`src/rtl/instr_fetch_unit_if.sv`:
```
// Instruction-memory read port and decode handshake of instr_fetch_unit.
// master = fetch unit side, slave = memory/decode side.
interface instr_fetch_unit_if;
  logic       imem_rd;
  logic [7:0] imem_addr;
  logic [7:0] imem_rdata;
  logic       ir_valid;
  logic       ir_ready;
  logic [7:0] ir_opcode;
  logic [7:0] ir_imm;
  logic       ir_two_byte;
  logic [7:0] ir_pc;

  modport master (
    output imem_rd, imem_addr,
    input  imem_rdata,
    output ir_valid, ir_opcode, ir_imm, ir_two_byte, ir_pc,
    input  ir_ready
  );

  modport slave (
    input  imem_rd, imem_addr,
    output imem_rdata,
    input  ir_valid, ir_opcode, ir_imm, ir_two_byte, ir_pc,
    output ir_ready
  );
endinterface

```
`src/rtl/instr_fetch_unit.sv`:
```
// Boot-vector loader and 1/2-byte instruction fetch sequencer feeding decode.
// Optional retired-fetch counter enabled by defining FETCH_PERF_CNT_EN.
module instr_fetch_unit #(
  parameter logic [3:0] TWO_BYTE_MIN = 4'hC
) (
  input  logic        clk,
  input  logic        rst,
  input  logic [7:0]  pc,
  output logic        pc_write,
  output logic        pc_increment,
  output logic        pc_load_vec,
  output logic [7:0]  reset_vector,
  output logic [7:0]  intr_vector,
  input  logic        flush,
  output logic [15:0] instr_count,
  instr_fetch_unit_if.master bus
);

  localparam logic [2:0] VEC0   = 3'd0;
  localparam logic [2:0] VEC1   = 3'd1;
  localparam logic [2:0] VECW   = 3'd2;
  localparam logic [2:0] LOADPC = 3'd3;
  localparam logic [2:0] FETCH0 = 3'd4;
  localparam logic [2:0] OPC    = 3'd5;
  localparam logic [2:0] IMM    = 3'd6;
  localparam logic [2:0] DONE   = 3'd7;

  logic [2:0] state_q, state_d;
  logic [7:0] reset_vector_q, reset_vector_d;
  logic [7:0] intr_vector_q, intr_vector_d;
  logic [7:0] ir_opcode_q, ir_opcode_d;
  logic [7:0] ir_imm_q, ir_imm_d;
  logic       ir_two_byte_q, ir_two_byte_d;
  logic [7:0] ir_pc_q, ir_pc_d;
  logic       rd;
  logic [7:0] addr;
  logic       opc_two_byte;

  assign opc_two_byte = (bus.imem_rdata[7:4] >= TWO_BYTE_MIN);

  always_comb begin
    state_d        = state_q;
    reset_vector_d = reset_vector_q;
    intr_vector_d  = intr_vector_q;
    ir_opcode_d    = ir_opcode_q;
    ir_imm_d       = ir_imm_q;
    ir_two_byte_d  = ir_two_byte_q;
    ir_pc_d        = ir_pc_q;
    rd             = 1'b0;
    addr           = '0;
    pc_write       = 1'b0;
    pc_load_vec    = 1'b0;
    case (state_q)
      VEC0: begin
        rd      = 1'b1;
        addr    = 8'd0;
        state_d = VEC1;
      end
      VEC1: begin
        rd             = 1'b1;
        addr           = 8'd1;
        reset_vector_d = bus.imem_rdata;
        state_d        = VECW;
      end
      VECW: begin
        intr_vector_d = bus.imem_rdata;
        state_d       = LOADPC;
      end
      LOADPC: begin
        pc_load_vec = 1'b1;
        state_d     = FETCH0;
      end
      FETCH0: begin
        if (!flush) begin
          rd      = 1'b1;
          addr    = pc;
          ir_pc_d = pc;
          state_d = OPC;
        end
      end
      OPC: begin
        if (flush) begin
          state_d = FETCH0;
        end else begin
          ir_opcode_d   = bus.imem_rdata;
          ir_two_byte_d = opc_two_byte;
          if (opc_two_byte) begin
            // Immediate address wraps within the 8-bit space.
            rd      = 1'b1;
            addr    = ir_pc_q + 8'd1;
            state_d = IMM;
          end else begin
            ir_imm_d = '0;
            state_d  = DONE;
          end
        end
      end
      IMM: begin
        if (flush) begin
          state_d = FETCH0;
        end else begin
          ir_imm_d = bus.imem_rdata;
          state_d  = DONE;
        end
      end
      DONE: begin
        if (flush) begin
          state_d = FETCH0;
        end else if (bus.ir_ready) begin
          pc_write = 1'b1;
          state_d  = FETCH0;
        end
      end
      default: state_d = VEC0;
    endcase
  end

  always_ff @(posedge clk or posedge rst) begin
    if (rst) begin
      state_q        <= VEC0;
      reset_vector_q <= '0;
      intr_vector_q  <= '0;
      ir_opcode_q    <= '0;
      ir_imm_q       <= '0;
      ir_two_byte_q  <= 1'b0;
      ir_pc_q        <= '0;
    end else begin
      state_q        <= state_d;
      reset_vector_q <= reset_vector_d;
      intr_vector_q  <= intr_vector_d;
      ir_opcode_q    <= ir_opcode_d;
      ir_imm_q       <= ir_imm_d;
      ir_two_byte_q  <= ir_two_byte_d;
      ir_pc_q        <= ir_pc_d;
    end
  end

  // VEC0 is the reset state; masking with rst keeps the strobe quiet while held.
  assign bus.imem_rd     = rd & ~rst;
  assign bus.imem_addr   = addr;
  assign bus.ir_valid    = (state_q == DONE);
  assign bus.ir_opcode   = ir_opcode_q;
  assign bus.ir_imm      = ir_imm_q;
  assign bus.ir_two_byte = ir_two_byte_q;
  assign bus.ir_pc       = ir_pc_q;
  assign pc_increment    = pc_write & ir_two_byte_q;
  assign reset_vector    = reset_vector_q;
  assign intr_vector     = intr_vector_q;

`ifdef FETCH_PERF_CNT_EN
  logic [15:0] instr_count_q, instr_count_d;

  always_comb begin
    instr_count_d = instr_count_q;
    if ((state_q == DONE) && bus.ir_ready && !flush)
      instr_count_d = instr_count_q + 16'd1;
  end

  always_ff @(posedge clk or posedge rst) begin
    if (rst) instr_count_q <= '0;
    else     instr_count_q <= instr_count_d;
  end

  assign instr_count = instr_count_q;
`else
  assign instr_count = '0;
`endif

endmodule

```
`src/flat_wrapper.sv`:
```
// flat-port wrapper written by rule: the top's interface ports become plain ports
module instr_fetch_unit_flat 
#(
  parameter logic [3:0] TWO_BYTE_MIN = 4'hC
)
  (clk, rst, pc, pc_write, pc_increment, pc_load_vec, reset_vector, intr_vector, flush, instr_count, bus_imem_rd, bus_imem_addr, bus_imem_rdata, bus_ir_valid, bus_ir_opcode, bus_ir_imm, bus_ir_two_byte, bus_ir_pc, bus_ir_ready);
  instr_fetch_unit_if bus_i ();
  input  logic clk;
  input  logic rst;
  input  logic [7:0] pc;
  output logic pc_write;
  output logic pc_increment;
  output logic pc_load_vec;
  output logic [7:0] reset_vector;
  output logic [7:0] intr_vector;
  input  logic flush;
  output logic [15:0] instr_count;
  output wire logic [$bits(bus_i.imem_rd)-1:0] bus_imem_rd;
  output wire logic [$bits(bus_i.imem_addr)-1:0] bus_imem_addr;
  input wire logic [$bits(bus_i.imem_rdata)-1:0] bus_imem_rdata;
  output wire logic [$bits(bus_i.ir_valid)-1:0] bus_ir_valid;
  output wire logic [$bits(bus_i.ir_opcode)-1:0] bus_ir_opcode;
  output wire logic [$bits(bus_i.ir_imm)-1:0] bus_ir_imm;
  output wire logic [$bits(bus_i.ir_two_byte)-1:0] bus_ir_two_byte;
  output wire logic [$bits(bus_i.ir_pc)-1:0] bus_ir_pc;
  input wire logic [$bits(bus_i.ir_ready)-1:0] bus_ir_ready;
  assign bus_imem_rd = bus_i.imem_rd;
  assign bus_imem_addr = bus_i.imem_addr;
  assign bus_i.imem_rdata = bus_imem_rdata;
  assign bus_ir_valid = bus_i.ir_valid;
  assign bus_ir_opcode = bus_i.ir_opcode;
  assign bus_ir_imm = bus_i.ir_imm;
  assign bus_ir_two_byte = bus_i.ir_two_byte;
  assign bus_ir_pc = bus_i.ir_pc;
  assign bus_i.ir_ready = bus_ir_ready;
  instr_fetch_unit #(.TWO_BYTE_MIN(TWO_BYTE_MIN)) u_core (.clk(clk), .rst(rst), .pc(pc), .pc_write(pc_write), .pc_increment(pc_increment), .pc_load_vec(pc_load_vec), .reset_vector(reset_vector), .intr_vector(intr_vector), .flush(flush), .instr_count(instr_count), .bus(bus_i));
endmodule
```
`config.mk`:
```
export PLATFORM = ihp-sg13g2
export DESIGN_NAME = instr_fetch_unit_flat
export DESIGN_NICKNAME = d
export VERILOG_FILES = /design/src/rtl/instr_fetch_unit_if.sv /design/src/rtl/instr_fetch_unit.sv /design/src/flat_wrapper.sv
export SDC_FILE = /design/constraint.sdc
export NUM_CORES = 1
export LEC_CHECK = 0
export BUFFER_PORTS_ARGS = -buffer_cell sg13g2_buf_2
export CORE_UTILIZATION = 41
export DETAILED_ROUTE_END_ITERATION = 6
export GPL_TIMING_DRIVEN = 0
export PLACE_DENSITY = 0.69
export SKIP_LAST_GASP = 1
export SLEW_MARGIN = 10
export SYNTH_ARGS = -nofsm -noshare
export SYNTH_HDL_FRONTEND = slang
export SYNTH_SLANG_ARGS = --single-unit
```
`constraint.sdc`:
```
create_clock -name clk -period 1.8 [get_ports clk]
set_clock_uncertainty 0.1 [all_clocks]
set_input_delay 0.36 -clock clk [delete_from_list [all_inputs] [get_ports clk]]
set_output_delay 0.36 -clock clk [all_outputs]
set_load 0.05 [all_outputs]
```
==> run_results.csv, run 1 <==
group,metric,value,unit
outcome,status,"finished clean",
detailed_routing,wl_per_cell,25.8,um
detailed_routing,remaining_drc_errors,0,
synth,yosysMostFrequentCell,"dfrbpq_1",
critical_path,worstSetupStartpointType,"input pin",
critical_path,cp_max_fo,8,
floorplan,die_w,130,um
grt,grt_overflow,0,
clock_tree,clk_pin_slew,0.05,ns
floorplan,die_h,130,um
clock_tree,clock_latency,0.23,ns
sta,fin_crit,1.75,ns
critical_path,reg2reg_depth,5,
detailed_routing,dr.pass1.iters,4,
floorplan,taps,0,
placement,numPortBuffers,73,
synth,syn_inst,183,
sta,setup_viol,0,
synth,yosys-top-cells-area,"dfrbpq_1 (58%), mux2_1 (16%), o21ai_1 (4.1%), buf_1 (3.5%), xnor2_1 (2.7%)",
grt,track_usage,6.40,%
clock_tree,cts_max_path_buffers,2,
critical_path,crit_arrival,1.29,ns
floorplan,core-area,0.00862,mm2
critical_path,r2r_end,"u_core.bus.ir_imm[5]",
synth,synth_comb_area_leader,"multiplexers",
synth,synth.avg_cell_area,20.4,um2
grt,antenna_found_initial,0,
sta,max_freq,572,MHz
detailed_routing,detail_route.iter0.violations,70,
synth,synth_common_cells,"dfrbpq_1 (44), mux2_1 (33), buf_1 (18)",
detailed_routing,wl,7.83,mm
sta,drv_slew,0,
worst_hold_path,min-delay-path-class,"in2reg",
critical_path,path_class,"in2out",
sta,fin_ws,0.0520,ns
detailed_routing,vias_per_cell,5.05,
placement,dp_hpwl,5.98,mm
sta,fin_crit_sh,97.1,%
critical_path,cp-end-kind,"output pin",
floorplan,die_area,0.0170,mm2
floorplan,start_util,43.2,%
final_layout,num_antenna_cells,0,
pwr,p_leak,263,nW
synth,synth-simple-area-share,10.4,%
critical_path,reg2reg_from,"u_core.state_q[1]",
critical_path,r2r_setup_slack,0.61,ns
synth,synth-compound-area-share,6.28,%
pwr,ir_worst_vdd,4.04,mV
synth,synth_mux_area_share,16.1,%
critical_path,cp.required,1.34,ns
sta,relSlewSlack,88.9,%
sta,hold_slack,0.183,ns
synth,ys_seq_elements,44,
grt,grt_pass1_wl,11.8,mm
sta,hold_viol,0,
detailed_routing,vias,1535,
clock_tree,clock-root-buffer,"buf_4",
grt,grt_pass1_vias,1696,
worst_hold_path,holdPathStages,2,
final_layout,nNetsFinal,322,
clock_tree,cts_made_buffers,9,
floorplan,ios,90,
final_layout,syn_to_final_growth,30.3,%
floorplan,row_count,24,
synth,synthDominantCellAreaShare,57.8,%
worst_hold_path,worstHoldStart,"flush",
placement,routabilityCongestion,0.539,
pwr,power_density,500,mW/mm2
pwr,design_power_total,2.43,mW
synth,synth-main-ff-cell,"dfrbpq_1",
synth,synth_warnings,1,
sta,fanout_violations,0,
clock_tree,htree_levels,3,
detailed_routing,drtAntennaViolNets,0,
synth,synth_xor_area_share,2.73,%
grt,grt_max_degree,9,
synth,ys_types,27,
sta,max_slew.worst_pin.slew,0.278,ns
synth,yosysSeqAreaShare,57.8,%
clock_tree,cts_tree,"done",
synth,yosysTopAreaCell,"dfrbpq_1",
synth,synth_area,0.00373,mm2
final_layout,drive_gt1_share,33.6,%
run,maxCapViolCount,0,
worst_hold_path,min_to,"u_core.state_q[1]",
placement,dpl_worst_slack,-0.107,ns
clock_tree,cts_num_sinks,44,
==> state kept, by name, indices dropped and copies added (netlist names) <==
name,count
u_core.bus.ir_imm,8
u_core.intr_vector,8
u_core.bus.ir_two_byte,1
u_core.reset_vector,8
u_core.state_q,3
u_core.bus.ir_pc,8
u_core.bus.ir_opcode,8
==> per-layer routing <==
metal   vias to the layer above  GRT usage (%)  wire, um
Metal5                        -              0         0
Metal4                        0              0        40
Metal3                       10           10.7      3770
Metal2                      671           15.5      4020
Metal1                      854              -         -
==> critical path: stages <==
cell,delay (ns)
buf_2,0.07
nand2b_2,0.14
nor2_2,0.09
buf_8,0.08
nand3_1,0.09
buf_4,0.10
buf_4,0.10
o21ai_1,0.11
buf_4,0.16
==> worst max path at each step <==
| stage | start | to | slack, ns |
|---|---|---|---|
| global placement | rst | u_core.intr_vector[1] | 0.02 |
| CTS | u_core.bus.ir_pc[0] | bus_imem_addr[7] | 0.006 |
| floorplan | u_core.bus.ir_pc[0] | bus_imem_addr[7] | 0.06 |
| global route | u_core.state_q[2] | bus_imem_addr[0] | -0.00006 |
| detailed placement | flush | bus_imem_addr[3] | -0.11 |
| finish | flush | bus_imem_addr[3] | 0.05 |
==> cell type report <==
type                    count  area [um2]
plain buffers              22         198
clock buffers               9         131
clock inverters             4        21.8
fillers                   482        3770
inverters                   9        49.0
multi-input cells         107        1330
flip-flops and latches     44        2160
tie cells                  16         116
repair buffers             93         846
==> kinds of logic (layout without fill, tap and decap cells) <==
family,after synthesis,after routing
and+or+nand+nor,43,43
DFF,44,44
buffers and inverters,31,137
xor gates and xnor gates,7,7
muxes,33,33
other,1,16
AOI/OAI and AO/OA,24,24
==> what timing repair did <==
item,4_1_cts,5_1_grt
pin swaps,1,2
setup buffers,3,5
endpoints found under the setup margin,8,8
hold buffers,0,0
gates resized for setup,8,8
==> per-stage QoR <==
step	util, %	setup TNS, ns	instance area [um2]	cells
floorplan	-	0	3840	198
global placement	52.2	0	4500	271
detailed placement	53.2	-0.456	4580	283
CTS	55.5	0	4790	299
global route	56.3	-0.0000634	4860	304
finish	56.3	0	4860	304
==> power breakdown <==
part | switching [mW] | total [mW] | internal [mW]
Combinational | 0.348 | 0.524 | 0.176
Clock | 0.212 | 0.402 | 0.190
Sequential | 0.0503 | 1.50 | 1.45
Total | 0.610 | 2.43 | 1.82
==> placed cells by master (no fill, tap or decap), types with 2 or more instances in the layout <==
cell type  netlist  routed
nor2_2           3       4
buf_4            2      18
dfrbpq_2         0       4
tielo            1      16
inv_1            9      13
nor2b_1          4       3
a21oi_1          3       3
nand2_1         10      10
buf_2            1      70
dfrbpq_1        44      40
nand2b_1         2       2
mux2_1          33      33
nand3_1          3       3
nand2b_2         2       2
buf_1           18      35
o21ai_1         17      17
xnor2_1          7       7
nor2_1           4       3
and2_1          11      11
Power figures use the tool's default switching activity.
==> run 2: changes to the inputs <==
Settings changed: REMOVE_ABC_BUFFERS from default to 1.
==> run 2 against run 1 <==
Sequential share of layout area is 0.60 points lower. Hold slack better by 0.0052 ns. First-iteration DRC count is 56% higher. Via count is 4.6% higher. Power is 0.42% higher. Critical endpoint is now bus_imem_addr[2]. Largest cell class unchanged. Register-to-register slack worse by 0.48 ns. Sequential cell count stayed put. Non-clock buffer count is 2 higher. Clock power hardly changed. Global-route usage is 0.082 points higher. Sequential power hardly changed. Critical path depth is 1 lower.
==> run_results.csv, run 2 (same netlist as run 1, synthesis figures left out) <==
group,metric,value,unit
sta,max_slew.worst_pin.slew,0.289,ns
placement,dpl_worst_slack,-0.446,ns
detailed_routing,wl,8.40,mm
sta,grt_setup_unrepaired,"true",
clock_tree,htree_levels,3,
grt,grt_pass1_vias,1659,
worst_hold_path,min-delay-path-class,"in2reg",
clock_tree,cts_max_path_buffers,2,
critical_path,path_cells,"nand2b_2 > nor2_2 > buf_2 > buf_8 > nand3_1 > buf_4 > o21ai_1 > buf_4",
critical_path,max_stage_delay,0.21,ns
sta,hold_viol,0,
critical_path,crit_family,"buffers and inverters",
final_layout,drive_gt1_share,32.7,%
floorplan,die_w,130,um
grt,grt_max_degree,9,
sta,relSlewSlack,88.5,%
pwr,power_density,496,mW/mm2
critical_path,worstSetupStartpointType,"flip-flop",
final_layout,syn_to_final_growth,31.9,%
clock_tree,clock_latency,0.23,ns
grt,track_usage,6.48,%
placement,routabilityCongestion,0.495,
clock_tree,clk_pin_slew,0.05,ns
final_layout,fillCellCount,471,
sta,fanout_violations,0,
sta,hold_slack,0.188,ns
placement,numPortBuffers,73,
grt,grt_pass1_wl,11.7,mm
detailed_routing,detail_route.iter0.violations,109,
sta,fin_crit,1.78,ns
floorplan,taps,0,
detailed_routing,vias_per_cell,5.25,
placement,dp_hpwl,6.09,mm
final_layout,final_cell_mix,"buf_2 (65), dfrbpq_1 (41), buf_1 (38)",
grt,grt_overflow,0,
detailed_routing,drtAntennaViolNets,0,
clock_tree,cts_made_buffers,9,
final_layout,num_antenna_cells,0,
floorplan,start_util,43.2,%
detailed_routing,remaining_drc_errors,0,
clock_tree,clock-root-buffer,"buf_4",
detailed_routing,wl_per_cell,27.5,um
clock_tree,hold_buffers,0,
sta,max_freq,563,MHz
pwr,p_leak,263,nW
critical_path,path_buf_inv,4,
floorplan,row_count,24,
sta,setup_viol,0,
sta,fin_crit_sh,98.7,%
critical_path,path_class,"reg2out",
clock_tree,cts_num_sinks,44,
critical_path,crit_arrival,1.32,ns
critical_path,cp_slowest_cell,"dfrbpq_2",
critical_path,cp_max_fo,8,
detailed_routing,vias,1606,
final_layout,finalCoreUtilization,57.0,%
sta,drv_slew,0,
clock_tree,cts_tree,"done",
floorplan,ios,90,
critical_path,cp.required,1.34,ns
run,maxCapViolCount,0,
floorplan,core-area,0.00862,mm2
critical_path,cp-end-kind,"output pin",
outcome,status,"finished clean",
sta,fin_ws,0.0228,ns
grt,antenna_found_initial,0,
pwr,ir_worst_vdd,6.52,mV
detailed_routing,dr.pass1.iters,4,
critical_path,cp_common_cell,"buf_4",
floorplan,die_h,130,um
final_layout,nNetsFinal,324,
final_layout,final_common_cell,"buf_2",
floorplan,die_area,0.0170,mm2
run 2: cell types whose count changed in the layout (fill, tap and decap cells not counted), sizes merged:
cell	delta
buf	+2
run 2: cell type report:
| cell class | instances | area (um2) | area share [%] |
|---|---|---|---|
| clock buffer | 9 | 131 | 2.66 |
| clock inverter | 4 | 21.8 | 0.443 |
| timing repair buffer | 117 | 1100 | 22.5 |
| sequential | 44 | 2160 | 43.9 |
| tie | 16 | 116 | 2.36 |
| multi-input combinational | 107 | 1330 | 27.1 |
| inverter | 9 | 49.0 | 0.996 |
run 2: per-layer routing:
metal | vias up | GRT usage, % | part of all wire, % | wire length [um]
Metal1 | 859 | - | - | -
Metal3 | 32 | 10.1 | 44 | 3670
Metal5 | - | 0 | 0 | 0
Metal2 | 715 | 16.7 | 54 | 4520
Metal4 | 0 | 0 | 2.5 | 214
run 2: through the flow:
stage | cells | TNS [ns] | cell area, um2 | total power, mW
after floorplan | 176 | -1.48 | 3640 | 1.86
after global placement | 249 | -3.88 | 4310 | 2.00
after detailed placement | 264 | -3.33 | 4410 | 2.02
after CTS | 295 | 0 | 4760 | 2.44
after global routing | 306 | -0.355 | 4920 | 2.53
final | 306 | 0 | 4920 | 2.44
run 2: where the power goes:
part | total [mW] | internal (mW) | switching [mW]
registers | 1.50 | 1.45 | 0.0504
clock network | 0.405 | 0.190 | 0.215
logic | 0.533 | 0.180 | 0.353
total | 2.44 | 1.82 | 0.618
run 2: final timing paths:
check	to	slack (ns)	from	cells after the start
worst max-delay path	bus_imem_addr[2]	0.02	u_core.state_q[1]	8
worst min-delay path	u_core.state_q[0]	0.19	flush	2
worst max register to register	u_core.bus.ir_opcode[1]	0.13	u_core.state_q[1]	15
worst min register to register	u_core.intr_vector[2]	0.22	u_core.intr_vector[2]	1
max in group asynchronous	u_core.bus.ir_two_byte	0.84	rst	4
min in group asynchronous	u_core.reset_vector[3]	0.42	rst	3
run 2: timing repair:
item / in CTS / in global routing
resized for setup: 15 / 15
setup buffers: 19 / 15
setup endpoints to repair: 10 / 11
pin swaps: 3 / 7
